===== src/rtl/ps2_host_tx.sv =====
// rtl/ps2_host_tx.sv - PS/2 host-to-device command byte transmitter
module ps2_host_tx #(
    parameter int unsigned INHIBIT_CYCLES = 5000,
    parameter int unsigned TIMEOUT_CYCLES = 750000
) (
    input  logic       CLOCK,
    input  logic       RESETN,
    input  logic [7:0] tx_data,
    input  logic       tx_valid,
    output logic       tx_ready,
    output logic       tx_done,
    output logic       tx_error,
    input  logic       ps2ck,
    input  logic       ps2dt,
    output logic       ps2ck_oe,
    output logic       ps2dt_oe
);

    localparam int INH_W = (INHIBIT_CYCLES > 1) ? $clog2(INHIBIT_CYCLES + 1) : 1;
    localparam int TO_W  = (TIMEOUT_CYCLES > 1) ? $clog2(TIMEOUT_CYCLES + 1) : 1;

    // Terminal counts: a counter that has seen N-1 full cycles ends its Nth cycle here.
    localparam logic [INH_W-1:0] INH_LAST = INH_W'(INHIBIT_CYCLES - 1);
    localparam logic [TO_W-1:0]  TO_LAST  = TO_W'(TIMEOUT_CYCLES - 1);

    typedef enum logic [2:0] {
        IDLE,
        INHIBIT,
        START,
        SEND,
        ACK,
        WAIT_IDLE
    } state_t;

    // Line synchronizers; reset to 1 so a released bus never looks like a falling edge.
    logic ck_meta_q, ck_sync_q, ck_prev_q;
    logic dt_meta_q, dt_sync_q;
    logic fall;

    state_t           state_q, state_d;
    logic             ready_q, ready_d;
    logic             done_q, done_d;
    logic             error_q, error_d;
    logic             ck_oe_q, ck_oe_d;
    logic             dt_oe_q, dt_oe_d;
    // Remaining frame bits after the start bit: {stop, parity, d7..d0}, sent LSB first.
    logic [9:0]       shift_q, shift_d;
    logic [3:0]       bit_cnt_q, bit_cnt_d;
    logic [INH_W-1:0] delay_cnt_q, delay_cnt_d;
    logic [TO_W-1:0]  to_cnt_q, to_cnt_d;
    logic             to_expired;

    // Two-flop synchronizers plus one history flop for clock edge detection
    always_ff @(posedge CLOCK) begin
        if (!RESETN) begin
            ck_meta_q <= 1'b1;
            ck_sync_q <= 1'b1;
            ck_prev_q <= 1'b1;
            dt_meta_q <= 1'b1;
            dt_sync_q <= 1'b1;
        end else begin
            ck_meta_q <= ps2ck;
            ck_sync_q <= ck_meta_q;
            ck_prev_q <= ck_sync_q;
            dt_meta_q <= ps2dt;
            dt_sync_q <= dt_meta_q;
        end
    end

    assign fall = ck_prev_q & ~ck_sync_q;

    // Next-state, counter and output computation for the transfer sequencer
    always_comb begin
        state_d     = state_q;
        ready_d     = ready_q;
        done_d      = 1'b0;
        error_d     = 1'b0;
        ck_oe_d     = ck_oe_q;
        dt_oe_d     = dt_oe_q;
        shift_d     = shift_q;
        bit_cnt_d   = bit_cnt_q;
        delay_cnt_d = delay_cnt_q;
        to_cnt_d    = to_cnt_q;
        to_expired  = 1'b0;

        // Device watchdog: every device clock fall restarts the window.
        if (state_q == SEND || state_q == ACK || state_q == WAIT_IDLE) begin
            if (fall) begin
                to_cnt_d = '0;
            end else if (to_cnt_q == TO_LAST) begin
                to_expired = 1'b1;
            end else begin
                to_cnt_d = to_cnt_q + TO_W'(1);
            end
        end

        case (state_q)
            IDLE: begin
                ck_oe_d = 1'b0;
                dt_oe_d = 1'b0;
                // Ready comes back one cycle after a done/error pulse.
                ready_d = 1'b1;
                if (tx_valid && ready_q) begin
                    shift_d     = {1'b1, ~^tx_data, tx_data};
                    bit_cnt_d   = '0;
                    delay_cnt_d = '0;
                    ready_d     = 1'b0;
                    ck_oe_d     = 1'b1;
                    state_d     = INHIBIT;
                end
            end

            INHIBIT: begin
                // Clock held low to claim the bus from the device.
                if (delay_cnt_q == INH_LAST) begin
                    dt_oe_d = 1'b1;
                    state_d = START;
                end else begin
                    delay_cnt_d = delay_cnt_q + INH_W'(1);
                end
            end

            START: begin
                // Data stays low as the start bit; releasing clock hands clocking to the device.
                ck_oe_d  = 1'b0;
                to_cnt_d = '0;
                state_d  = SEND;
            end

            SEND: begin
                if (to_expired) begin
                    ck_oe_d = 1'b0;
                    dt_oe_d = 1'b0;
                    error_d = 1'b1;
                    state_d = IDLE;
                end else if (fall) begin
                    dt_oe_d   = ~shift_q[0];
                    shift_d   = {1'b1, shift_q[9:1]};
                    bit_cnt_d = bit_cnt_q + 4'd1;
                    if (bit_cnt_q == 4'd9) begin
                        state_d = ACK;
                    end
                end
            end

            ACK: begin
                if (to_expired) begin
                    ck_oe_d = 1'b0;
                    dt_oe_d = 1'b0;
                    error_d = 1'b1;
                    state_d = IDLE;
                end else if (fall) begin
                    if (!dt_sync_q) begin
                        state_d = WAIT_IDLE;
                    end else begin
                        error_d = 1'b1;
                        state_d = IDLE;
                    end
                end
            end

            WAIT_IDLE: begin
                // A returned-to-idle bus wins over a coincident timeout.
                if (ck_sync_q && dt_sync_q) begin
                    done_d  = 1'b1;
                    state_d = IDLE;
                end else if (to_expired) begin
                    ck_oe_d = 1'b0;
                    dt_oe_d = 1'b0;
                    error_d = 1'b1;
                    state_d = IDLE;
                end
            end

            default: begin
                ck_oe_d = 1'b0;
                dt_oe_d = 1'b0;
                state_d = IDLE;
            end
        endcase
    end

    // Sequencer state and registered outputs
    always_ff @(posedge CLOCK) begin
        if (!RESETN) begin
            state_q     <= IDLE;
            ready_q     <= 1'b1;
            done_q      <= 1'b0;
            error_q     <= 1'b0;
            ck_oe_q     <= 1'b0;
            dt_oe_q     <= 1'b0;
            shift_q     <= '0;
            bit_cnt_q   <= '0;
            delay_cnt_q <= '0;
            to_cnt_q    <= '0;
        end else begin
            state_q     <= state_d;
            ready_q     <= ready_d;
            done_q      <= done_d;
            error_q     <= error_d;
            ck_oe_q     <= ck_oe_d;
            dt_oe_q     <= dt_oe_d;
            shift_q     <= shift_d;
            bit_cnt_q   <= bit_cnt_d;
            delay_cnt_q <= delay_cnt_d;
            to_cnt_q    <= to_cnt_d;
        end
    end

    assign tx_ready = ready_q;
    assign tx_done  = done_q;
    assign tx_error = error_q;
    assign ps2ck_oe = ck_oe_q;
    assign ps2dt_oe = dt_oe_q;

endmodule

===== config.mk =====
export PLATFORM = ihp-sg13g2
export DESIGN_NAME = ps2_host_tx
export DESIGN_NICKNAME = d
export VERILOG_FILES = /design/src/rtl/ps2_host_tx.sv
export SDC_FILE = /design/constraint.sdc
export NUM_CORES = 1
export LEC_CHECK = 0
export CAP_MARGIN = 20
export CORE_ASPECT_RATIO = 0.75
export CORE_MARGIN = 20
export CORE_UTILIZATION = 50
export DETAILED_ROUTE_END_ITERATION = 16
export DONT_BUFFER_PORTS = 1
export GPL_TIMING_DRIVEN = 0
export PLACE_DENSITY = 0.67
export REMOVE_ABC_BUFFERS = 1
export SYNTH_ARGS = -nofsm -noshare
export SYNTH_HDL_FRONTEND = slang
export SYNTH_SLANG_ARGS = --single-unit

===== constraint.sdc =====
create_clock -name CLOCK -period 1.7 [get_ports CLOCK]
set_input_delay 0.085 -clock CLOCK [delete_from_list [all_inputs] [get_ports CLOCK]]
set_output_delay 0.085 -clock CLOCK [all_outputs]
set_load 0.005 [all_outputs]

==> metrics.sh, run 1 <==
RUN_STATUS='finished, violations left'
FAILED_CHECKS='fanout limit'
WORST_SKEW_PAIR.LATE_LATENCY_PS=340
DETAILEDPLACE.WORSTSLACK_PS=-32.88
PERIOD_NEEDED_PS=1526
ARRIVAL_PS=1740
FINAL.SETUP_SKEW_PS=6.810
WORST_PATH_MOST_REPEATED_CELL='sg13g2_buf_2'
CRITPATHBUFINV=4
DIEWIDTH_UM=167.8
SLOWEST_STAGE='sg13g2_dfrbpq_1'
NUM_ANTENNA_CELLS=0
COREAREA_UM2=11540
COMB_POWER_SHARE=0.185
WORST_R2R_ENDPOINT='to_cnt_q[3]$_SDFFE_PP0P_'
YOSYS.AREA.TOP_TYPE='sg13g2_dfrbpq_1'
SINKS_ON_CLOCK_NET=60
CLOCKPOWERSHARE=0.280
GRT_PASS1_WL_MM=16.34
MIN-DELAY-PATH-CLASS='in2reg'
CTS-BUFFERS-INSERTED=17
SYNTH.CELLS.MOST_FREQUENT='sg13g2_dfrbpq_1, sg13g2_nor2_1, sg13g2_nand2_1'
NUMBER_OF_STANDARD_CELLS_AFTER_SYNTHESIS=377
SHARE_OF_FINAL_LAYOUT_STANDARD_CELLS_STRONGER_THAN_DRIVE_STRENGTH_1=0.07531
YOSYS_MOST_USED_DFF='sg13g2_dfrbpq_1'
POWER_REPORT.INTERNAL_TOTAL_mW=3.064
BUFFERS_ON_PORTS=0
ROUTED-VIA-COUNT=2754
SEQUENTIALPOWERSHARE=0.534
POWER.SWITCHING_mW=0.9324
CRITPATHREQUIREDTIME_PS=1910
FINAL_UTIL=0.6203
WORST_R2R_PATH_DEPTH=10
POST_SYNTH_TOP_AREA_SHARE=0.4802
SYN_AREA_PER_CELL_UM2=16.24
WORST-PATH-MAX-FANOUT=8
FLOORPLAN.INITIALDENSITY=0.5305
SYNTH_COMB_AREA_LEADER='simple AND/OR/NAND/NOR gates'
FLOORPLAN.ROWS=24
NWELLTAPS=0
TOTAL_LEAKAGE_POWER_nW=308.1
CRITICAL-PATH-MAX-STAGE-DELAY_PS=220
POST_SYNTH_INSTANCE_AREA_UM2=6122
GRT_START_MAX_NET_PINS=21
WORST-SLEW-PIN-TRANSITION_PS=320.5
WORST-R2R-SETUP-SLACK_PS=170
HPWLAFTERDP_MM=7.084
WORST_SETUP_PATH_START_KIND='register'
GR-TOTAL-OVERFLOW=0
WORST_SLACK_PS=174.2
YOSYS_REGISTER_BITS=60
DRT-INITIAL-DRC-COUNT=95
DIE_Y_UM=135.8
YOSYS.AREA_SHARE.XOR_XNOR=0.05691
CLOCK_TREE.HTREE_LEVEL_COUNT=4
YOSYS.CELL_COUNT.TOP_TYPE='sg13g2_dfrbpq_1'
CAP_VIOLATIONS=0
SLEW-LIMIT-HEADROOM=0.8722
CP.DEPTH=10
VDD_DROP_MAX_mV=6.064
TIMING.FINAL.MAX_SLEW_VIOLATIONS=0
CRIT_START='state_q[1]$_SDFFE_PN0P_'
CP_CELL_SEQUENCE='buf_2 > nand3b_1 > buf_2 > and2_1 > a21oi_2 > buf_1 > buf_2 > nand4_1 > xor2_1 > nor2_1'
SYNTH-COMPOUND-AREA-SHARE=0.1067
PINS_OVER_THEIR_FANOUT_LIMIT=1
GLOBAL_ROUTE.USAGE.TOTAL=0.06323
TIMING.RR.START='state_q[1]$_SDFFE_PN0P_'
FINALWIRELENGTH_MM=10.14
WIRE_PER_INST_UM=21.22
CRITICALPATHCATEGORY='reg2reg'
POST-PLACE-CELLS=436
DRC=0
CLK_PIN_SLEW_PS=30
SW_FRAC_OF_TOTAL=0.2333
CTS_TREE='done'
SYN2LAYOUT_AREA_GROWTH_PCT=16.92
VIAS_PER_CELL=5.762
INSTANCES_NO_FILL=478
ANTENNA_VIOLATIONS_BEFORE_REPAIR=0
FIRSTDRTPASSITERS=4
YS_WARN_COUNT=1
POWER.DENSITY_nW_PER_UM2=558.4
CP-ENDPOINT='to_cnt_q[3]$_SDFFE_PP0P_'
SYNTHTOPCELLSBYAREA='sg13g2_dfrbpq_1, sg13g2_nor2_1, sg13g2_xor2_1, sg13g2_nand3_1, sg13g2_o21ai_1'
DRT.ANTENNA.VIOLATING_NETS=0
REPORT.FINAL.SETUP_VIOL=0
END_KIND='register'
VIA_COUNT_OF_THE_FIRST_GLOBAL_ROUTING_PASS=2807
SYNTH.AREA.MUX_SHARE=0.03260
CTS-ROOT-BUF='sg13g2_buf_4'
RSZ0062_AT_GRT='no'
ROUTABILITYCONGESTION=0.4792
DIE_AREA_UM2=22790
WHS_PS=27.33
CLOCKBUFFERDEPTH=2
SYNTHDISTINCTLIBCELLS=36
FINAL.PERIOD_UTILIZATION=0.8975
BOUNDARYPINS=18
FINAL_NETS=489
POST_SYNTH_AND_OR_NAND_NOR_AREA_FRACTION=0.2754
TIMING.FINAL.HOLD_VIOLATIONS=0
SYNTH_SEQUENTIAL_AREA_RATIO=0.4802
CP_TOP_FAMILY='buffers and inverters'
FMAX_MHz=655.4
[per-stage QoR]
| step | instance area [um^2] | power (mW) | TNS [ps] |
|---|---|---|---|
| finish | 7158 | 3.997 | 0 |
| global route | 7158 | 4.185 | 0 |
| CTS | 7098 | 4.007 | 0 |
| detailed placement | 6468 | 2.842 | -224.8 |
| global placement | 6316 | 2.777 | -11950 |
| floorplan | 6316 | 2.624 | -330.8 |
[routing by layer]
layer / part of all wire / routed length [um] / up-vias / GRT usage
Metal1: - / - / 1490 / -
Metal2: 0.51 / 5155 / 1231 / 0.1536
Metal5: 0 / 0 / - / 0
Metal3: 0.48 / 4849 / 33 / 0.1058
Metal4: 0.014 / 138 / 0 / 0
[cells by family after synthesis]
| family | count (synthesis) |
|---|---|
| muxes | 11 |
| buffers and inverters | 31 |
| and+or+nand+nor | 185 |
| other | 1 |
| DFF | 60 |
| AOI/OAI and AO/OA | 65 |
| xor gates and xnor gates | 24 |
[what timing repair did]
item | in CTS | in global routing
setup buffers | 2 | 4
hold endpoints to repair | 25 | 0
hold buffers | 12 | 0
pin swaps | 1 | 3
setup endpoints to repair | 11 | 17
resized for setup | 2 | 5
[cell type report]
| type | instances | area [um^2] |
|---|---|---|
| clock buffer | 17 | 391.9 |
| clock inverter | 4 | 21.77 |
| fill | 602 | 4382 |
| inverter | 10 | 54.43 |
| multi-input combinational | 285 | 2887 |
| sequential | 60 | 2939 |
| tie | 60 | 435.5 |
| timing repair buffer | 42 | 428.2 |
[how the worst min path moves through the flow]
stage | from | to | slack, ps | depth (start not counted)
CTS | RESETN | delay_cnt_q[10]$_SDFFE_PN0P_ | 20 | 3
global placement | RESETN | ck_meta_q$_SDFF_PN1_ | 170 | 1
global route | RESETN | delay_cnt_q[10]$_SDFFE_PN0P_ | 20 | 3
finish | RESETN | delay_cnt_q[10]$_SDFFE_PN0P_ | 30 | 3
detailed placement | RESETN | dt_meta_q$_SDFF_PN1_ | 170 | 1
floorplan | RESETN | tx_ready$_SDFFE_PN1P_ | 150 | 1
[power groups by stage]
stage / Sequential [mW] / Combinational, mW / Clock, mW
2_1_floorplan: 2.15 / 0.471 / 0
3_3_place_gp: 2.18 / 0.601 / 0
3_5_place_dp: 2.16 / 0.687 / 0
4_1_cts: 2.14 / 0.723 / 1.15
5_1_grt: 2.15 / 0.836 / 1.20
6_report: 2.14 / 0.740 / 1.12
[placed cells by master (no fill, tap or decap), types with 4 or more instances in the layout]
cell,instances
sg13g2_a21o_1,7
sg13g2_a21oi_1,23
sg13g2_a22oi_1,6
sg13g2_and2_1,5
sg13g2_and3_1,7
sg13g2_buf_1,22
sg13g2_buf_2,8
sg13g2_buf_8,16
sg13g2_dfrbpq_1,60
sg13g2_dlygate4sd3_1,12
sg13g2_inv_1,14
sg13g2_mux2_1,11
sg13g2_nand2_1,28
sg13g2_nand2b_1,11
sg13g2_nand3_1,25
sg13g2_nand3b_1,4
sg13g2_nand4_1,10
sg13g2_nor2_1,55
sg13g2_nor3_1,15
sg13g2_nor4_2,4
sg13g2_o21ai_1,24
sg13g2_or2_1,5
sg13g2_tiehi,60
sg13g2_xnor2_1,8
sg13g2_xor2_1,16
[sequential cells by signal (all words and copies together), names as in the netlist, 3 cells and up]
| register | flops |
|---|---|
| bit_cnt_q | 4 |
| state_q | 3 |
| to_cnt_q | 20 |
| shift_q | 10 |
| delay_cnt_q | 13 |
[worst register-to-register path, delay by kind of cell, from the launching register on]
family / cells / stage delay [ps]
buf+inv: 4 / 570
simple gates: 4 / 430
compound gates: 1 / 60
flops: 1 / 220
xor+xnor: 1 / 130
No activity file was read; power rests on OpenSTA's default activity.
==> inputs of run 2 (changes only) <==
--- a/config.mk
+++ b/config.mk
@@ -8,11 +8,11 @@
 export CAP_MARGIN = 20
 export CORE_ASPECT_RATIO = 0.75
 export CORE_MARGIN = 20
-export CORE_UTILIZATION = 50
+export CORE_UTILIZATION = 52
 export DETAILED_ROUTE_END_ITERATION = 16
 export DONT_BUFFER_PORTS = 1
 export GPL_TIMING_DRIVEN = 0
-export PLACE_DENSITY = 0.67
+export PLACE_DENSITY = 0.7
 export REMOVE_ABC_BUFFERS = 1
 export SYNTH_ARGS = -nofsm -noshare
 export SYNTH_HDL_FRONTEND = slang
==> metrics.sh, run 2 (synthesis gave the netlist of run 1 again) <==
FAILED_CHECKS='fanout limit'  # unchanged
HOLD_PATH.STARTPOINT='tx_valid'  # was RESETN
SW_FRAC_OF_TOTAL=0.2350  # was 0.2333
NWELLTAPS=0  # unchanged
BUFFERS_ON_PORTS=0  # unchanged
CTS_TREE='done'  # unchanged
CAP_VIOLATIONS=0  # unchanged
LARGEST_REGISTER_FFS=20  # unchanged
NUM_ANTENNA_CELLS=0  # unchanged
GR-TOTAL-OVERFLOW=0  # unchanged
REGMOSTFLOPS='to_cnt_q'  # unchanged
ROUTED-WL-METAL3_MM=4.684  # was 4.849 mm
CTS-ROOT-BUF='sg13g2_buf_4'  # unchanged
HPWLAFTERDP_MM=7.085  # was 7.084 mm
MIN-DELAY-PATH-CLASS='in2reg'  # unchanged
CRITICAL-PATH-MAX-STAGE-DELAY_PS=210  # was 220 ps
WORST-SLEW-PIN-TRANSITION_PS=348.1  # was 320.5 ps
POWER.SWITCHING_mW=0.9400  # was 0.9324 mW
LARGEST_REGISTERS='to_cnt_q: 20 flops, delay_cnt_q: 13 flops, shift_q: 10 flops'  # unchanged
CTS-BUFFERS-INSERTED=17  # unchanged
DRT.ANTENNA.VIOLATING_NETS=0  # unchanged
ARRIVAL_PS=1770  # was 1740 ps
SEQUENTIALPOWERSHARE=0.534  # about the same
POWER_REPORT.INTERNAL_TOTAL_mW=3.060  # was 3.064 mW
WORST_SETUP_PATH_START_KIND='register'  # unchanged
FMAX_MHz=642.6  # was 655.4 MHz
DRC=0  # unchanged
FLOORPLAN.INITIALDENSITY=0.5407  # was 0.5305
CLOCK_TREE.HTREE_LEVEL_COUNT=4  # unchanged
VDD_DROP_MAX_mV=7.021  # was 6.064 mV
GRT_START_MAX_NET_PINS=21  # unchanged
WORST-PATH-MAX-FANOUT=8  # unchanged
PLACED_AREA_UM2=6468  # unchanged
POWER.DENSITY_nW_PER_UM2=560.8  # was 558.4 nW/um^2
VIA_COUNT_OF_THE_FIRST_GLOBAL_ROUTING_PASS=2790  # was 2807
CRITPATHREQUIREDTIME_PS=1910  # about the same
POWER_mW=4.000  # was 3.997 mW
DIEWIDTH_UM=165.3  # was 167.8 um
COREAREA_UM2=11320  # was 11540 um^2
FLOORPLAN.ROWS=24  # unchanged
SLEW-LIMIT-HEADROOM=0.8612  # was 0.8722
CLK_PIN_SLEW_PS=30  # about the same
WIRE_PER_INST_UM=21.27  # was 21.22 um
SEQ_AREA_UM2=2939  # unchanged
FINAL.SETUP_SKEW_PS=4.340  # was 6.810 ps
PERIOD_NEEDED_PS=1556  # was 1526 ps
DRT-INITIAL-DRC-COUNT=134  # was 95
SYN2LAYOUT_AREA_GROWTH_PCT=16.51  # was 16.92%
CRITPATHBUFINV=4  # unchanged
WORST_PATH_MOST_REPEATED_CELL='sg13g2_buf_2'  # unchanged
WORST-R2R-SETUP-SLACK_PS=140  # was 170 ps
MULTI_INPUT_AREA_UM2=2887  # unchanged
WHS_PS=24.26  # was 27.33 ps
VIAS_PER_CELL=5.899  # was 5.762
FINAL.PERIOD_UTILIZATION=0.9153  # was 0.8975
ROUTABILITYCONGESTION=0.4818  # was 0.4792
GLOBAL_ROUTE.USAGE.TOTAL=0.06645  # was 0.06323
TIMING.FINAL.HOLD_VIOLATIONS=0  # unchanged
FINAL_CELL_MIX='sg13g2_dfrbpq_1, sg13g2_tiehi, sg13g2_nor2_1'  # unchanged
FINAL_UTIL=0.6300  # was 0.6203
TIMING.RR.START='state_q[1]$_SDFFE_PN0P_'  # unchanged
SHARE_OF_FINAL_LAYOUT_STANDARD_CELLS_STRONGER_THAN_DRIVE_STRENGTH_1=0.07384  # was 0.07531
COMB_POWER_SHARE=0.187  # was 0.185
DIE_AREA_UM2=22140  # was 22790 um^2
TIMING.FINAL.MAX_SLEW_VIOLATIONS=0  # unchanged
FINAL_NETS=485  # was 489
CRITICALPATHCATEGORY='reg2reg'  # unchanged
REPORT.FINAL.SETUP_VIOL=0  # unchanged
ROUTED-VIA-COUNT=2796  # was 2754
DIE_Y_UM=134.0  # was 135.8 um
CLOCKPOWERSHARE=0.280  # about the same
CP_TOP_FAMILY='buffers and inverters'  # unchanged
CRIT_START='state_q[1]$_SDFFE_PN0P_'  # unchanged
BOUNDARYPINS=18  # unchanged
ROUTE.METAL4.WL_UM=202  # was 138 um
FINISH.INSTANCE_AREA_UM2=7132  # was 7158 um^2
RUN_STATUS='finished, violations left'  # unchanged
TOTAL_LEAKAGE_POWER_nW=297.8  # was 308.1 nW
SLOWEST_STAGE='sg13g2_dfrbpq_1'  # unchanged
FINALWIRELENGTH_MM=10.08  # was 10.14 mm
PINS_OVER_THEIR_FANOUT_LIMIT=1  # unchanged
WORST_SKEW_PAIR.LATE_LATENCY_PS=330  # was 340 ps
ANTENNA_VIOLATIONS_BEFORE_REPAIR=0  # unchanged
FILLERINSTANCES=579  # was 602
CP_CELL_SEQUENCE='buf_2 > nand3b_1 > buf_4 > and2_1 > a21oi_2 > buf_1 > buf_2 > nand4_1 > xor2_1 > nor2_1'  # was buf_2 > nand3b_1 > buf_2 > and2_1 > a21oi_2 > buf_1 > buf_2 > nand4_1 > xor2_1 > nor2_1
GRT_PASS1_WL_MM=16.81  # was 16.34 mm
SINKS_ON_CLOCK_NET=60  # unchanged
CLOCKBUFFERDEPTH=2  # unchanged
END_KIND='register'  # unchanged
FIRSTDRTPASSITERS=4  # unchanged
DRT-METAL2-WL_MM=5.189  # was 5.155 mm
RSZ0062_AT_GRT='no'  # unchanged
run 2: final timing paths:
kind                            cells after the start                        to
worst max register to register                     10  to_cnt_q[3]$_SDFFE_PP0P_
worst max-delay path                               10  to_cnt_q[3]$_SDFFE_PP0P_
worst min register to register                      1      ck_sync_q$_SDFF_PN1_
worst min-delay path                                3     tx_ready$_SDFFE_PN1P_
run 2: routing by layer:
metal,up-vias,GRT usage,part of all wire
Metal1,1483,-,-
Metal2,1263,0.1600,0.51
Metal3,48,0.1109,0.46
Metal4,2,0,0.020
Metal5,-,0,0.00050
run 2: through the flow:
stage          setup slack [ps]  std cells  setup TNS [ps]
4_1_cts                   4.846        470               0
3_3_place_gp             -600.5        415          -12240
6_report                  143.9        474               0
3_5_place_dp             -15.99        436          -24.63
5_1_grt                   35.71        474               0
2_1_floorplan            -82.77        415          -330.8
run 2: area by class of cell:
| type | count | share of cell area |
|---|---|---|
| Sequential cell | 60 | 0.4121 |
| Multi-Input combinational cell | 285 | 0.4047 |
| Tie cell | 60 | 0.06105 |
| Timing Repair Buffer | 38 | 0.05647 |
| Clock buffer | 17 | 0.05495 |
| Inverter | 10 | 0.007632 |
| Clock inverter | 4 | 0.003053 |
run 2: power by group through the flow:
stage,combinational [mW],sequential (mW),clock (mW)
6_report,0.747,2.13,1.12
5_1_grt,0.840,2.15,1.20
4_1_cts,0.719,2.14,1.14
3_5_place_dp,0.687,2.16,0
3_3_place_gp,0.596,2.18,0
2_1_floorplan,0.471,2.15,0
run 2: tightest hold or removal path, cell delays in order:
cell,delay (ps)
sg13g2_nand2_1,40
sg13g2_nor4_1,70
sg13g2_o21ai_1,90
run 2: timing repair:
item / 4_1_cts / 5_1_grt
setup buffers: 1 / 1
endpoints found under the setup margin: 10 / 17
endpoints found under the hold margin: 25 / 0
hold buffers: 12 / 0
pin swaps: 0 / 1
resized for setup: 1 / 6
==> inputs of run 3 (changes only) <==
--- a/config.mk
+++ b/config.mk
@@ -13,7 +13,6 @@
 export DONT_BUFFER_PORTS = 1
 export GPL_TIMING_DRIVEN = 0
 export PLACE_DENSITY = 0.7
-export REMOVE_ABC_BUFFERS = 1
 export SYNTH_ARGS = -nofsm -noshare
 export SYNTH_HDL_FRONTEND = slang
 export SYNTH_SLANG_ARGS = --single-unit
==> metrics.sh, run 3 (synthesis gave the netlist of run 1 again) <==
TIMING.FINAL.MAX_SLEW_VIOLATIONS=0  # unchanged
NWELLTAPS=0  # unchanged
INSTANCES_NO_FILL=490  # was 474
GRT_START_MAX_NET_PINS=17  # was 21
SINKS_ON_CLOCK_NET=60  # unchanged
PINS_OVER_THEIR_FANOUT_LIMIT=1  # unchanged
HPWLAFTERDP_MM=7.751  # was 7.085 mm
DIE_Y_UM=134.0  # unchanged
BUFFERS_ON_PORTS=0  # unchanged
FINAL.SETUP.TNS_PS=0  # unchanged
FINAL.PERIOD_UTILIZATION=0.9248  # was 0.9153
WORST-PATH-MAX-FANOUT=8  # unchanged
TIMING.FINAL.HOLD_VIOLATIONS=0  # unchanged
VIA_COUNT_OF_THE_FIRST_GLOBAL_ROUTING_PASS=2970  # was 2790
ROUTED-VIA-COUNT=2826  # was 2796
BOUNDARYPINS=18  # unchanged
DIEWIDTH_UM=165.3  # unchanged
ARRIVAL_PS=1780  # was 1770 ps
COREAREA_UM2=11320  # unchanged
TIMING.RR.START='state_q[0]$_SDFFE_PN0P_'  # was state_q[1]$_SDFFE_PN0P_
CAP_VIOLATIONS=0  # unchanged
ROUTE.METAL4.WL_UM=382  # was 202 um
WORST_R2R_PATH_DEPTH=10  # unchanged
FINISH.INSTANCE_AREA_UM2=7337  # was 7132 um^2
CTS_TREE='done'  # unchanged
WIRE_PER_INST_UM=21.86  # was 21.27 um
FILLERINSTANCES=583  # was 579
LARGEST_REGISTERS='to_cnt_q: 20 flops, delay_cnt_q: 13 flops, shift_q: 10 flops'  # unchanged
CTS-BUFFERS-INSERTED=17  # unchanged
END_KIND='register'  # unchanged
PERIOD_NEEDED_PS=1572  # was 1556 ps
CLK_PIN_SLEW_PS=30  # about the same
VIAS_PER_CELL=5.767  # was 5.899
CRITPATHREQUIREDTIME_PS=1910  # about the same
FLOORPLAN.INITIALDENSITY=0.5407  # unchanged
DRC=0  # unchanged
CP-ENDPOINT='to_cnt_q[19]$_SDFFE_PP0P_'  # was to_cnt_q[3]$_SDFFE_PP0P_
GR-TOTAL-OVERFLOW=0  # unchanged
VDD_DROP_MAX_mV=12.26  # was 7.021 mV
CRITICALPATHCATEGORY='reg2reg'  # unchanged
FLOORPLAN.ROWS=24  # unchanged
ROUTED-WL-METAL3_MM=4.840  # was 4.684 mm
FMAX_MHz=636.1  # was 642.6 MHz
ANTENNA_VIOLATIONS_BEFORE_REPAIR=0  # unchanged
POWER.DENSITY_nW_PER_UM2=557.7  # was 560.8 nW/um^2
WORST-SLEW-PIN-TRANSITION_PS=295.2  # was 348.1 ps
CRIT_START='state_q[0]$_SDFFE_PN0P_'  # was state_q[1]$_SDFFE_PN0P_
FINAL.SETUP_SKEW_PS=4.491  # was 4.340 ps
DRT-METAL2-WL_MM=5.486  # was 5.189 mm
SLEW-LIMIT-HEADROOM=0.8823  # was 0.8612
NUM_ANTENNA_CELLS=0  # unchanged
FINAL_NETS=501  # was 485
PLACED_AREA_UM2=6666  # was 6468 um^2
REGMOSTFLOPS='to_cnt_q'  # unchanged
LARGEST_REGISTER_FFS=20  # unchanged
TOTAL_LEAKAGE_POWER_nW=286.7  # was 297.8 nW
WORST-R2R-SETUP-SLACK_PS=130  # was 140 ps
CLOCKBUFFERDEPTH=2  # unchanged
ROUTABILITYCONGESTION=0.4770  # was 0.4818
WORST_R2R_ENDPOINT='to_cnt_q[19]$_SDFFE_PP0P_'  # was to_cnt_q[3]$_SDFFE_PP0P_
RSZ0062_AT_GRT='no'  # unchanged
SYN2LAYOUT_AREA_GROWTH_PCT=19.86  # was 16.51%
REPORT.FINAL.SETUP_VIOL=0  # unchanged
FAILED_CHECKS='fanout limit'  # unchanged
DIE_AREA_UM2=22140  # unchanged
DRT-INITIAL-DRC-COUNT=159  # was 134
FINAL_CELL_MIX='sg13g2_dfrbpq_1, sg13g2_tiehi, sg13g2_nor2_1'  # unchanged
POST-PLACE-CELLS=452  # was 436
CLOCK_TREE.HTREE_LEVEL_COUNT=4  # unchanged
DRT.ANTENNA.VIOLATING_NETS=0  # unchanged
WORST_SKEW_PAIR.LATE_LATENCY_PS=340  # was 330 ps
GRT_PASS1_WL_MM=17.69  # was 16.81 mm
MIN-DELAY-PATH-CLASS='in2reg'  # unchanged
FIRSTDRTPASSITERS=4  # unchanged
FINALWIRELENGTH_MM=10.71  # was 10.08 mm
CTS-ROOT-BUF='sg13g2_buf_4'  # unchanged
WORST_SETUP_PATH_START_KIND='register'  # unchanged
GLOBAL_ROUTE.USAGE.TOTAL=0.07149  # was 0.06645
RUN_STATUS='finished, violations left'  # unchanged
SHARE_OF_FINAL_LAYOUT_STANDARD_CELLS_STRONGER_THAN_DRIVE_STRENGTH_1=0.09796  # was 0.07384
## run 3: cell types whose count changed in the layout (fill, tap and decap cells not counted), sizes merged
cell | before | now
buf | 43 | 59
## run 3: where the power goes
group / total (mW) / internal [mW] / switching (mW)
registers: 2.13 / 2.08 / 0.0526
clock network: 1.13 / 0.715 / 0.412
logic: 0.835 / 0.329 / 0.505
total: 4.09 / 3.12 / 0.970
## run 3: layout make-up
cell class	count	area [um^2]	share of cell area
clock buffer	17	391.9	0.05341
tie	60	435.5	0.05935
multi-input combinational	285	2903	0.3956
clock inverter	4	21.77	0.002967
buffer	21	235.9	0.03215
inverter	10	54.43	0.007418
sequential	60	2939	0.4006
timing repair buffer	33	355.6	0.04847
## run 3: critical path, stage by stage (launching register included)
cell and delay (ps):
sg13g2_dfrbpq_1 180, sg13g2_buf_4 90, sg13g2_buf_2 130, sg13g2_nand3b_1 100, sg13g2_buf_2 130, sg13g2_a221oi_1 170, sg13g2_buf_4 150, sg13g2_buf_2 120
sg13g2_nand4_1 180, sg13g2_xor2_1 140, sg13g2_nor2_1 70
## run 3: worst min path at each step
stage	startpoint	to	slack (ps)	cells past startpoint
2_1_floorplan	ps2ck	ck_meta_q$_SDFF_PN1_	180	1
3_3_place_gp	ps2ck	ck_meta_q$_SDFF_PN1_	190	1
3_5_place_dp	ps2dt	dt_meta_q$_SDFF_PN1_	190	1
4_1_cts	tx_valid	tx_ready$_SDFFE_PN1P_	20	3
5_1_grt	tx_valid	tx_ready$_SDFFE_PN1P_	20	3
6_report	tx_valid	tx_ready$_SDFFE_PN1P_	10	3
## run 3: layer usage
metal | GRT usage | share of wire | up-vias
Metal2 | 0.1694 | 0.51 | 1245
Metal1 | - | - | 1511
Metal4 | 0.002680 | 0.036 | 0
Metal3 | 0.1193 | 0.45 | 70
Metal5 | 0 | 0 | -
## run 3: through the flow
step                hold slack (ps)  utilization  total power [mW]  worst slack [ps]
finish                        14.65       0.6481             4.092             127.8
global route                  23.73       0.6481             4.289             30.42
CTS                           16.10       0.6426             4.064             17.60
detailed placement            186.5       0.5888             2.914             48.36
global placement              185.0       0.5785             2.853             314.8
floorplan                     181.8            -             2.699             499.7
## run 3: repair_timing
item                                    CTS  global route
setup buffers                             0             5
endpoints found under the setup margin    0            25
resized for setup                         0             7
hold endpoints to repair                 15             0
hold buffers                             12             0
